--- src/rtl/array_result_tx.sv ---
// AXI-Stream transmitter that captures an N x N systolic-array result and streams it row-major.
// Optional macro TX_ROW_LAST_EN: assert m_axis_last at the end of every row instead of only at the end of the matrix.
module array_result_tx #(
    parameter int N      = 4,
    parameter int DATA_W = 32
) (
    input  logic                  i_clk,
    input  logic                  i_rst_n,
    input  logic                  arr_C_valid,
    input  logic [N*N*DATA_W-1:0] arr_C_flat,
    input  logic                  m_axis_ready,
    output logic                  m_axis_valid,
    output logic [DATA_W-1:0]     m_axis_data,
    output logic                  m_axis_last,
    output logic                  tx_busy,
    output logic                  tx_done,
    output logic                  tx_overrun
);

    localparam int ELEMS = N * N;
    localparam int IDX_W = (ELEMS > 1) ? $clog2(ELEMS) : 1;
    localparam logic [IDX_W-1:0] IDX_MAX = IDX_W'(ELEMS - 1);

    typedef enum logic [1:0] {
        ST_IDLE,
        ST_SEND,
        ST_DONE
    } state_t;

    state_t                  state_q, state_d;
    logic [IDX_W-1:0]        idx_q, idx_d;
    logic                    valid_q, valid_d;
    logic [DATA_W-1:0]       data_q, data_d;
    logic                    last_q, last_d;
    logic                    busy_q, busy_d;
    logic                    done_q, done_d;
    logic                    overrun_q, overrun_d;
    logic [ELEMS*DATA_W-1:0] hold_q, hold_d;
    logic [IDX_W-1:0]        idx_nxt;

    function automatic logic last_at(input logic [IDX_W-1:0] i);
`ifdef TX_ROW_LAST_EN
        return (int'(i) % N) == (N - 1);
`else
        return i == IDX_MAX;
`endif
    endfunction

    always_comb begin
        state_d   = state_q;
        idx_d     = idx_q;
        valid_d   = valid_q;
        data_d    = data_q;
        last_d    = last_q;
        busy_d    = busy_q;
        done_d    = 1'b0;
        hold_d    = hold_q;
        idx_nxt   = idx_q + 1'b1;
        // A new result arriving while a matrix is still in flight is dropped and flagged.
        overrun_d = overrun_q | (arr_C_valid && (state_q != ST_IDLE));

        case (state_q)
            ST_IDLE: begin
                if (arr_C_valid) begin
                    hold_d  = arr_C_flat;
                    idx_d   = '0;
                    valid_d = 1'b1;
                    data_d  = arr_C_flat[DATA_W-1:0];
                    last_d  = last_at('0);
                    busy_d  = 1'b1;
                    state_d = ST_SEND;
                end
            end
            ST_SEND: begin
                if (valid_q && m_axis_ready) begin
                    if (idx_q == IDX_MAX) begin
                        valid_d = 1'b0;
                        last_d  = 1'b0;
                        done_d  = 1'b1;
                        state_d = ST_DONE;
                    end else begin
                        idx_d  = idx_nxt;
                        data_d = hold_q[idx_nxt*DATA_W +: DATA_W];
                        last_d = last_at(idx_nxt);
                    end
                end
            end
            ST_DONE: begin
                busy_d  = 1'b0;
                state_d = ST_IDLE;
            end
            default: state_d = ST_IDLE;
        endcase
    end

    always_ff @(posedge i_clk or negedge i_rst_n) begin
        if (!i_rst_n) begin
            state_q   <= ST_IDLE;
            idx_q     <= '0;
            valid_q   <= 1'b0;
            data_q    <= '0;
            last_q    <= 1'b0;
            busy_q    <= 1'b0;
            done_q    <= 1'b0;
            overrun_q <= 1'b0;
        end else begin
            state_q   <= state_d;
            idx_q     <= idx_d;
            valid_q   <= valid_d;
            data_q    <= data_d;
            last_q    <= last_d;
            busy_q    <= busy_d;
            done_q    <= done_d;
            overrun_q <= overrun_d;
        end
    end

    // Holding register content is meaningless until a capture, so it carries no reset.
    always_ff @(posedge i_clk) begin
        hold_q <= hold_d;
    end

    assign m_axis_valid = valid_q;
    assign m_axis_data  = data_q;
    assign m_axis_last  = last_q;
    assign tx_busy      = busy_q;
    assign tx_done      = done_q;
    assign tx_overrun   = overrun_q;

endmodule
--- config.mk ---
export PLATFORM = asap7
export DESIGN_NAME = array_result_tx
export DESIGN_NICKNAME = d
export VERILOG_FILES = /design/src/rtl/array_result_tx.sv
export SDC_FILE = /design/constraint.sdc
export NUM_CORES = 1
export LEC_CHECK = 0
export ABC_AREA = 1
export ABC_CLOCK_PERIOD_IN_PS = 270
export BUFFER_PORTS_ARGS = -buffer_cell BUFx2_ASAP7_75t_R
export CORE_ASPECT_RATIO = 0.8
export CORE_MARGIN = 1.5
export CORE_UTILIZATION = 35
export CORNER = TC
export DETAILED_ROUTE_END_ITERATION = 10
export GPL_TIMING_DRIVEN = 0
export SLEW_MARGIN = 15
export SYNTH_ARGS = -nofsm -noshare
export SYNTH_HDL_FRONTEND = slang
export SYNTH_SLANG_ARGS = --single-unit
export TNS_END_PERCENT = 5
--- constraint.sdc ---
# times in ps, capacitances in fF
create_clock -name i_clk -period 270 [get_ports i_clk]
set_input_delay 67.5 -clock i_clk [delete_from_list [all_inputs] [get_ports i_clk]]
set_output_delay 67.5 -clock i_clk [all_outputs]
set_load 3 [all_outputs]
### Word level (Yosys, flattened, before mapping)

Index checks and enable logic that the tools add are counted.

| word-level totals | value |
|---|---|
| register bits after elaboration | 555 |
| output and inout port bits | 37 |

| operators by class | value |
|---|---|
| add/subtract/negate cells | 1 |
| equal/unequal tests | 8 |
| shifts and indexed selects | 1 |
| muxes and demuxes | 24 |
| bitwise gates (word level) | 1 |
| reductions and logical operators | 12 |

Operator list:

| cell | count |
|---|---|
| 512-bit by 10-bit variable part select with 32-bit output | 1 |
| 32-bit 2-to-1 mux | 3 |
| 32-bit case mux with 2 select lines | 1 |
| 4-bit 2-to-1 mux | 3 |
| 1-bit 2-to-1 mux | 9 |
| 4-bit == test, second input constant | 2 |
| 2-bit != test, second input constant | 4 |
| 4-bit case mux with 2 select lines | 1 |
| 4-bit AND reduction | 2 |
| 2-bit 2-to-1 mux | 3 |
| 1-bit case mux with 2 select lines | 3 |
| 3-bit AND reduction | 2 |
| 2-bit nonzero test | 3 |
| 4-bit by 1-bit adder with 4-bit output, second input constant | 1 |
| 2-bit case mux with 2 select lines | 1 |
| 2-bit AND reduction | 2 |
| 2-bit by 1-bit == test with 1-bit output, second input constant | 1 |
| 2-bit == test, second input constant | 1 |
| 1-bit logical AND | 2 |
| 2-bit logical NOT | 1 |
| 1-bit OR | 1 |

### Logic depth before layout (Yosys ltp)

Gate-level depths: netlist of the first run.

| depth | value |
|---|---|
| depth after elaboration | 5 |
| gate-level depth with buffers | 11 |
| depth with buffers taken out | 8 |

### Worst setup path after synthesis of the first run

Ideal clock, no wire load.

| timing path | value |
|---|---|
| path kind | register to register |
| from | register state_q[1] |
| to | register data_q[20] (netlist: m_axis_data[20]) |
| data arrival time | 277.3 ps |
| required time | 250.2 ps |
| path slack | -27.1 ps |
| cell stages (with the launch flop) | 11 |
| buffers on the path | 2 |
| path through | DFFASRHQNx1 BUFx4f INVx3 NOR2x2 NAND2x1 NAND3x2 NOR2x2 BUFx3 AND2x2 OAI21x1 NAND2x2 |

| between the ends | value |
|---|---|
| word-level cells in the longest chain between the ends | 3 |
| elaborated cells between the ends (all ways) | 8 |

Ends and longest elaborated chain:

| element | line | text |
|---|---|---|
| from (decl) | 30 | `state_t state_q, state_d;` |
| from (signal assigned) | 107 | `state_q <= state_d;` |
| 2-bit by 1-bit == test with 1-bit output or 2-bit logical NOT (tied branches) | 62 | `case (state_q)` |
| 2-bit != test (no line) or 2-bit nonzero test (tied branches) | -- |  |
| 4-bit AND reduction (no line) | -- |  |
| to (signal assigned) | 110 | `data_q <= data_d;` |
| to (decl) | 33 | `logic [DATA_W-1:0] data_q, data_d;` |

Parallel ways exist; a longest one is shown, timed or not.
A chain may end at the register's enable or synchronous reset.

### Final worst setup path of the first run

| timing path | value |
|---|---|
| from | register idx_q[1] |
| to | register data_q[12] (netlist: m_axis_data[12]) |

| between the ends | value |
|---|---|
| word-level cells in the longest chain between the ends | 5 |
| elaborated cells between the ends (all ways) | 8 |

Ends and longest elaborated chain:

| element | line | text |
|---|---|---|
| from (decl) | 31 | `logic [IDX_W-1:0] idx_q, idx_d;` |
| from (signal assigned) | 108 | `idx_q <= idx_d;` |
| 4-bit by 1-bit adder with 4-bit output | 58 | `idx_nxt = idx_q + 1'b1;` |
| 512-bit by 10-bit variable part select with 32-bit output | 83 | `data_d = hold_q[idx_nxt*DATA_W +: DATA_W];` |
| 32-bit 2-to-1 mux | 76 | `if (idx_q == IDX_MAX) begin` |
| 32-bit 2-to-1 mux | 75 | `if (valid_q && m_axis_ready) begin` |
| 32-bit case mux with 2 select lines | 62 |  |

Parallel ways exist; a longest one is shown, timed or not. The select of a mux whose other input is x is not followed.

==> impl_metrics.ini, run 1 <==
[run_status]
status = finished, violations left
violations = negative setup slack

[detailed_routing]
drt_iter0_drc = 463
drtAntennaViolNets = 0
drc = 0
drt_pass1_iterations = 4
routed_wl_microns = 13600
post_drt_wl_per_cell_microns = 2.93
vias = 33100
avgViaCountPerCell = 7.13

[worst_setup_path]
r2r_slack_ps = -53
endpoint_kind = register
crit_type = reg -> reg
r2r-start = idx_q[1]$_DFFE_PN0P_
crit_slowest_cell = DFFASRHQNx1
cp.required_ps = 359
critPathMaxStageDelay_ps = 60
r2r_cells = 9
startpoint_type = register
r2r-end = m_axis_data[12]$_DFFE_PN0P_
cp_max_fo = 10
cp.arrival_ps = 412
cp_cell_sequence = BUFx6f, NOR2x2, XOR2x2, BUFx12f, BUFx12f, OAI21x1, AOI21x1, OAI21x1, NAND2x2

[synthesis]
yosysSeqAreaShare_pct = 44.2
yosysWarnings = 1
syn_area_per_cell_sq_um = 0.141
synth_area_sq_um = 374
synth_seq_cells = 555
syn_inst = 2654
synth_cell_types = 30

[finish]
final_util_pct = 50.3
design_area_sq_um = 530
drive_above_1_share_pct = 46.1
diodes = 0
synthToLayoutAreaGrowth_pct = 41.7
final_cell_mix = BUFx2 (1580), NOR2x1 (611), AO21x1 (550)
final_common_cell = BUFx2
nFillCells = 5309
fin_cells = 4637
num-nets-final = 4860

[clock_tree]
clock-sinks = 555
cts_tree = built
htreeDepth = 1
cts_buffers = 31
max-clock-path-buffers = 3
root_buffer = BUFx8
clock_latency_ps = 114
clk_pin_slew_ps = 20

[global_route]
overflow = 0
grt_max_degree = 44
grt_pass1_vias = 28500
grt_pass1_wl_microns = 18400
grtUsageTotal_pct = 12.0

[timing]
fin_crit_ps = 323
finalWorstSetupSlack_ps = -52.7
final-setup-viol-count = 151
fmaxAchievable_ghz = 3.10
drv_slew = 0
fin_crit_sh_pct = 120
worst_pin_slew_ps = 253
hold_violations = 0
finClkSkew_ps = 15.6
grt_setup_unrepaired = true
slew_headroom_pct = 21.0
tns_ps = -1960
hold_ws_ps = 3.06

[placed_design]
port_buffers = 552
gp_congestion = 0.589
postPlaceCellArea_sq_um = 425
dp_cells = 3516
dp_hpwl_microns = 10400
dpl_worst_slack_ps = -111

[power_and_ir_drop]
totalPowerFinal_mw = 15.4
ir_drop_mv = 12.8
power.density_nw_per_um2 = 29000
p_leak_nw = 448

[floorplan]
die_h_microns = 32.3
die_area_sq_um = 1280
die_w_microns = 39.6
row_count = 107
coreArea_sq_um = 1050
io_pins = 553
initial_core_util_pct = 35.5

[run]
drv_cap = 0

[worst_hold_path]
worst_hold_path_type = in -> async
## logic make-up (layout without fill, tap and decap cells)
| kind of cell | after synthesis | after routing | synth area share (%) |
|---|---|---|---|
| XOR/XNOR | 3 | 4 | 0.129 |
| flip-flops | 555 | 555 | 44.2 |
| other | 1 | 43 | 0.0117 |
| AND/OR/NAND/NOR | 889 | 889 | 23.9 |
| AO/OA/AOI/OAI | 940 | 940 | 26.5 |
| buffers and inverters | 266 | 1938 | 5.20 |
## where the power goes
part,switching [mW],internal [mW],total (mW)
Combinational,4.20,3.42,7.61
Sequential,1.11,4.68,5.79
Clock,0.940,1.05,2.00
Total,6.25,9.15,15.4
## synthesized netlist by cell type, drive strengths merged
master     number  share of area, %
OA21            1             0.027
OAI22         192               7.5
AOI21          35               1.1
TIEHI           1             0.012
INV            48              0.60
NOR3          128               5.5
AND3            3             0.070
OR4             2             0.055
AO21          551                13
OAI21         161               5.0
DFFASRHQN      43               4.4
AND2           33              0.77
OR3             2             0.047
XNOR2           1             0.043
NOR2          614                14
DFFHQN        512                40
NAND3           1             0.078
NAND2         106               3.0
XOR2            2             0.086
BUF           218               4.6
## routing by layer
| metal | global-route usage, % | routed length [microns] | up-vias |
|---|---|---|---|
| M7 | 0 | 0 | - |
| M6 | 0 | 1 | 0 |
| M5 | 3.78 | 717 | 12 |
| M4 | 4.13 | 1510 | 441 |
| M3 | 22.7 | 6110 | 2244 |
| M2 | 28.3 | 5250 | 18100 |
| M1 | - | - | 12300 |
## worst max path at each step
| stage | start | end | slack [ps] | cells past startpoint |
|---|---|---|---|---|
| after floorplan | state_q[1]$_DFFE_PN0P_ | m_axis_data[0]$_DFFE_PN0P_ | -17 | 10 |
| after global placement | idx_q[1]$_DFFE_PN0P_ | m_axis_data[13]$_DFFE_PN0P_ | -110 | 10 |
| after detailed placement | idx_q[1]$_DFFE_PN0P_ | m_axis_data[13]$_DFFE_PN0P_ | -111 | 10 |
| after CTS | idx_q[1]$_DFFE_PN0P_ | m_axis_data[29]$_DFFE_PN0P_ | -43 | 10 |
| after global routing | idx_q[1]$_DFFE_PN0P_ | m_axis_data[11]$_DFFE_PN0P_ | -57 | 9 |
| final | idx_q[1]$_DFFE_PN0P_ | m_axis_data[12]$_DFFE_PN0P_ | -53 | 9 |
## repair_timing
item,CTS,global route
hold buffers,722,304
setup buffers,22,7
resized for setup,290,126
hold endpoints to repair,527,161
gates cloned,6,4
endpoints found under the setup margin,589,589
pin swaps,31,28
## layout make-up
| cell class | count | area [sq um] | share of cell area, % |
|---|---|---|---|
| Clock buffer | 49 | 13.2 | 2.49 |
| Multi-Input combinational cell | 1833 | 192 | 36.1 |
| Inverter | 48 | 2.70 | 0.509 |
| Timing Repair Buffer | 1616 | 121 | 22.8 |
| Tie cell | 43 | 1.88 | 0.355 |
| Tap cell | 268 | 7.81 | 1.47 |
| Clock inverter | 9 | 1.46 | 0.275 |
| Buffer | 216 | 25.3 | 4.78 |
| Sequential cell | 555 | 166 | 31.2 |
## state kept, by name (all words and copies together) (netlist names)
register      cells
m_axis_data      32
tx_busy           1
tx_done           1
m_axis_valid      1
idx_q             4
m_axis_last       1
tx_overrun        1
state_q           2
hold_q          512
## critical path, delay by kind of cell (launching register included)
| family | cells | cell delay (ps) |
|---|---|---|
| simple gates | 2 | 33 |
| compound gates | 3 | 75 |
| buf+inv | 3 | 74 |
| flops | 1 | 60 |
| xor+xnor | 1 | 46 |
Power figures use the tool's default switching activity.
==> inputs of run 2 (changes only) <==
--- a/config.mk
+++ b/config.mk
@@ -5,8 +5,7 @@
 export SDC_FILE = /design/constraint.sdc
 export NUM_CORES = 1
 export LEC_CHECK = 0
-export ABC_AREA = 1
-export ABC_CLOCK_PERIOD_IN_PS = 270
+export ABC_CLOCK_PERIOD_IN_PS = 370
 export BUFFER_PORTS_ARGS = -buffer_cell BUFx2_ASAP7_75t_R
 export CORE_ASPECT_RATIO = 0.8
 export CORE_MARGIN = 1.5
@@ -14,6 +13,7 @@
 export CORNER = TC
 export DETAILED_ROUTE_END_ITERATION = 10
 export GPL_TIMING_DRIVEN = 0
+export HOLD_SLACK_MARGIN = 3.0
 export SLEW_MARGIN = 15
 export SYNTH_ARGS = -nofsm -noshare
 export SYNTH_HDL_FRONTEND = slang
==> constraint.sdc (replaced) <==
# times in ps, capacitances in fF
create_clock -name i_clk -period 370 [get_ports i_clk]
set_input_delay 92.5 -clock i_clk [delete_from_list [all_inputs] [get_ports i_clk]]
set_output_delay 92.5 -clock i_clk [all_outputs]
set_load 3 [all_outputs]
==> run 2 against run 1 <==
First-iteration DRC count rose by 63%. Routed wire length increased by 0.82%. Critical endpoint is now m_axis_data[22]$_DFFE_PN0P_. The run now ends clean. Flip-flop and latch count did not move. Hold slack improved by 5.9 ps. Critical path type unchanged. Largest power group unchanged. Via count fell by 6.6%.
==> impl_metrics.ini, run 2 <==
[synthesis]
synth_area_leaders = DFFHQNx1 (40%), AO21x1 (14%), OA211x2 (8.0%)
yosysTopAreaCellShare_pct = 40.1
synthFlopType = DFFHQNx1
yosys.area_share.simple_pct = 22.6
synth_compound_area_share_pct = 24.3
synth_cell_types = 32
synthAdderAreaFrac_pct = 0
synth_most_common_cell = AO21x1
async_flop_share_pct = 7.75
synth_area_sq_um = 372
synth_comb_area_leader = compound AO/OA/AOI/OAI gates
synth_seq_cells = 555
yosysSeqAreaShare_pct = 44.5
synth-xor-area-share_pct = 0.133
synth_top_cell_by_area = DFFHQNx1
syn_area_per_cell_sq_um = 0.126
syn_inst = 2958
yosysWarnings = 1
synth_commonest_cells = AO21x1 (585), DFFHQNx1 (512), INVx1 (298)

[detailed_routing]
drt_pass1_iterations = 4
drt_iter0_drc = 754
vias = 30900
m4_length_microns = 1750
m3_length_microns = 5570
avgViaCountPerCell = 7.49
post_drt_wl_per_cell_microns = 3.32
drc = 0
wl_m2_microns = 5700
routed_wl_microns = 13700
drtAntennaViolNets = 0

[global_route]
grt_pass1_wl_microns = 18500
grtUsageTotal_pct = 12.4
grt_max_degree = 44
overflow = 0
grt_pass1_vias = 27000

[finish]
nFillCells = 5620
regArea_sq_um = 166
multi_input_area_sq_um = 175
design_area_sq_um = 454
synthToLayoutAreaGrowth_pct = 22.0
final_cell_mix = BUFx2 (978), AO21x1 (585), DFFHQNx1 (512)
final_common_cell = BUFx2
largest_reg_flops = 512
fin_cells = 4125
diodes = 0
num-nets-final = 4349
top_register = hold_q
drive_above_1_share_pct = 43.7
final_util_pct = 43.2

[timing]
fin_crit_sh_pct = 98.2
tns_ps = 0
slew_headroom_pct = 32.2
finClkSkew_ps = 13.6
hold_violations = 0
worst_pin_slew_ps = 217
fmaxAchievable_ghz = 2.75
final-setup-viol-count = 0
hold_ws_ps = 8.92
grt_setup_unrepaired = true
finalWorstSetupSlack_ps = 6.84
fin_crit_ps = 363
drv_slew = 0

[worst_setup_path]
crit_type = reg -> reg
r2r_cells = 7
cp_max_fo = 10
r2r_slack_ps = 7
r2r-end = m_axis_data[22]$_DFFE_PN0P_
startpoint_type = register
endpoint_kind = register
cp.required_ps = 453
cp.arrival_ps = 446
r2r-start = idx_q[1]$_DFFE_PN0P_

[power_and_ir_drop]
totalPowerFinal_mw = 10.0
ir_drop_mv = 6.44
power.density_nw_per_um2 = 22100
p_leak_nw = 386

[clock_tree]
max-clock-path-buffers = 3
clock-sinks = 555
clk_pin_slew_ps = 19
clock_latency_ps = 109
cts_tree = built
cts_buffers = 31
htreeDepth = 1
root_buffer = BUFx8

[floorplan]
initial_core_util_pct = 35.4
die_area_sq_um = 1270
die_h_microns = 32.2
io_pins = 553
coreArea_sq_um = 1050
row_count = 107
die_w_microns = 39.5

[worst_hold_path]
worst_hold_path_type = in -> reg
min_from = arr_C_flat[221]
holdPathStages = 2
hold_end = hold_q[221]$_DFFE_PP_

[placed_design]
dpl_worst_slack_ps = -14.0
dp_cells = 3820
dp_hpwl_microns = 11100
gp_congestion = 0.608
postPlaceCellArea_sq_um = 422
port_buffers = 552

[run_status]
status = completed

[run]
drv_cap = 0
==> run 2: timing repair <==
item                                   CTS  global route
setup endpoints to repair               27            16
hold buffers                           204            41
setup buffers                            2             1
gates resized for setup                  1             7
endpoints found under the hold margin  204            41
==> run 2: layout make-up <==
type	instances	area share, %
Inverter	299	2.89
Tap cell	268	1.72
Sequential cell	555	36.5
Buffer	236	4.10
Multi-Input combinational cell	1867	38.5
Clock buffer	46	2.76
Timing Repair Buffer	800	12.9
Tie cell	43	0.414
Clock inverter	11	0.273
==> run 2: logic make-up (layout without fill, tap and decap cells) <==
group                     Yosys count  in the layout
other                               1             43
and+or+nand+nor                   947            947
xor gates and xnor gates            3              3
buffers and inverters             535           1392
AOI/OAI and AO/OA                 917            917
DFF                               555            555
==> run 2: critical path, cell delays in order (launching register included) <==
cell         delay (ps)
DFFASRHQNx1          68
BUFx6f               32
BUFx2                49
BUFx2                50
OA21x2               32
AO21x1               35
OA211x2              37
AO221x1              25
==> run 2: where the power goes <==
group | switching (mW) | internal [mW]
registers | 0.480 | 3.38
clock network | 0.668 | 0.729
logic | 2.42 | 2.37
==> run 2: per-layer routing <==
layer  track usage [%]  up-vias
M7                   0        -
M1                   -    11500
M5                3.55        2
M4                5.55      410
M2                30.7    16900
M6                   0        0
M3                21.4     2103
==> run 2: worst max-delay path by stage <==
stage                                  end  cells after the start                  from
6_report       m_axis_data[22]$_DFFE_PN0P_                      7  idx_q[1]$_DFFE_PN0P_
5_1_grt         m_axis_data[9]$_DFFE_PN0P_                      7  idx_q[1]$_DFFE_PN0P_
4_1_cts        m_axis_data[14]$_DFFE_PN0P_                      6  idx_q[0]$_DFFE_PN0P_
3_5_place_dp   m_axis_data[11]$_DFFE_PN0P_                      7  idx_q[0]$_DFFE_PN0P_
3_3_place_gp   m_axis_data[11]$_DFFE_PN0P_                      7  idx_q[0]$_DFFE_PN0P_
2_1_floorplan  m_axis_data[26]$_DFFE_PN0P_                      7  idx_q[1]$_DFFE_PN0P_
==> inputs of run 3 (changes only) <==
--- a/config.mk
+++ b/config.mk
@@ -7,7 +7,7 @@
 export LEC_CHECK = 0
 export ABC_CLOCK_PERIOD_IN_PS = 370
 export BUFFER_PORTS_ARGS = -buffer_cell BUFx2_ASAP7_75t_R
-export CORE_ASPECT_RATIO = 0.8
+export CORE_ASPECT_RATIO = 1.75
 export CORE_MARGIN = 1.5
 export CORE_UTILIZATION = 35
 export CORNER = TC
==> run 3 against run 2 <==
Register-to-register slack better by 7 ps. Routed wire length down 1.7%. Maximum frequency up 2.1%. Core utilization down 1.3 points. First-iteration DRC count down 25%. Count of clock-buffer cells in the layout unchanged. Global-route usage down 0.22 points.
==> impl_metrics.ini, run 3 (synthesis results as in run 2) <==
[worst_setup_path]
r2r_cells = 7
cp_max_fo = 10
crit_type = reg -> reg
cp.required_ps = 441
cp_top_family = compound AO/OA/AOI/OAI gates
endpoint_kind = register
cp_cell_sequence = BUFx6f, BUFx2, BUFx2, OA21x2, AO21x1, OA211x2, AO221x1
critPathMaxStageDelay_ps = 68
startpoint_type = register
cp_num_buf_inv = 3
cp.arrival_ps = 427
path_depth = 7
crit_slowest_cell = DFFASRHQNx1
cp_common_cell = BUFx2

[global_route]
overflow = 0
grtUsageTotal_pct = 12.2
grt_pass1_wl_microns = 18100
grt_pass1_vias = 25800
grt_max_degree = 44

[detailed_routing]
drt_pass1_iterations = 4
m3_length_microns = 6320
m4_length_microns = 1510
vias = 29100
post_drt_wl_per_cell_microns = 3.43
routed_wl_microns = 13500
drc = 0
drtAntennaViolNets = 0
avgViaCountPerCell = 7.40
drt_iter0_drc = 565
wl_m2_microns = 4980

[finish]
drive_above_1_share_pct = 39.8
synthToLayoutAreaGrowth_pct = 18.9
fin_cells = 3927
final_cell_mix = BUFx2 (737), AO21x1 (585), DFFHQNx1 (512)
diodes = 0
design_area_sq_um = 442
top_register = hold_q
largest_reg_flops = 512
num-nets-final = 4102
final_common_cell = BUFx2

[floorplan]
die_area_sq_um = 1280
die_w_microns = 27.6
die_h_microns = 46.1
row_count = 159
io_pins = 553
initial_core_util_pct = 35.2
coreArea_sq_um = 1060

[clock_tree]
root_buffer = BUFx16f
clock-sinks = 555
clk_pin_slew_ps = 18
htreeDepth = 1
cts_buffers = 30
holdBufCountCts = 0
max-clock-path-buffers = 3
clock_latency_ps = 94
cts_tree = built

[timing]
drv_slew = 0
fin_crit_ps = 356
grt_setup_unrepaired = false
hold_violations = 0
fmaxAchievable_ghz = 2.81
fin_crit_sh_pct = 96.2
finClkSkew_ps = 12.5
slew_headroom_pct = 22.4
final-setup-viol-count = 0
worst_pin_slew_ps = 248

[worst_hold_path]
holdPathStages = 2
worst_hold_path_type = in -> reg

[power_and_ir_drop]
p_leak_nw = 377
ir_drop_mv = 8.14
power.density_nw_per_um2 = 23300

[placed_design]
port_buffers = 552
dp_cells = 3870
dp_hpwl_microns = 11000
postPlaceCellArea_sq_um = 423
gp_congestion = 0.609

[run_status]
status = completed

[run]
drv_cap = 0
[run 3: timing repair]
action	4_1_cts	5_1_grt
resized for setup	0	1
setup buffers	2	0
setup endpoints to repair	6	1
pin swaps	0	0
[run 3: final cells by class]
cell class                 count  area (sq um)
multi-input combinational   1867           175
clock inverter                 9          1.82
tap                          318          9.27
clock buffer                  46          17.0
buffer                       236          18.5
sequential                   555           166
fill                        5533           615
timing repair buffer         554          40.4
inverter                     299          13.1
tie                           43          1.88
[run 3: per-stage QoR]
| step | hold WS [ps] | utilization [%] | setup TNS (ps) | setup slack [ps] | power, mW |
|---|---|---|---|---|---|
| 6_report | 18.6 | 41.9 | 0 | 14.2 | 10.3 |
| 5_1_grt | 13.3 | 41.9 | 0 | 1.21 | 10.6 |
| 4_1_cts | 5.91 | 41.9 | 0 | 8.41 | 10.3 |
| 3_5_place_dp | 64.5 | 40.1 | -1278 | -18.5 | 8.63 |
| 3_3_place_gp | 64.6 | 40.1 | -1301 | -18.5 | 8.61 |
| 2_1_floorplan | 63.3 | - | 0 | 69.2 | 7.60 |
[run 3: worst paths after layout]
check / from / to / slack, ps
min reg2reg: hold_q[22]$_DFFE_PP_ / hold_q[22]$_DFFE_PP_ / 65
min: arr_C_flat[301] / hold_q[301]$_DFFE_PP_ / 19
max in group asynchronous: i_rst_n / m_axis_data[30]$_DFFE_PN0P_ / 267
min in group asynchronous: i_rst_n / m_axis_data[21]$_DFFE_PN0P_ / 28
max: idx_q[1]$_DFFE_PN0P_ / m_axis_data[22]$_DFFE_PN0P_ / 14
max reg2reg: idx_q[1]$_DFFE_PN0P_ / m_axis_data[22]$_DFFE_PN0P_ / 14
[run 3: power breakdown]
part           switching (mW)  total (mW)  internal (mW)
combinational            2.39        4.71           2.33
sequential              0.480        3.86           3.38
clock                   0.679        1.72           1.05
total                    3.54        10.3           6.75
[run 3: metal layers]
layer	up-vias	share of wire, %	track usage (%)
M1	11000	-	-
M2	15900	37	26.3
M3	1886	47	24.8
M4	284	11	4.50
M5	2	4.9	3.73
M6	0	0	0
M7	-	0	0
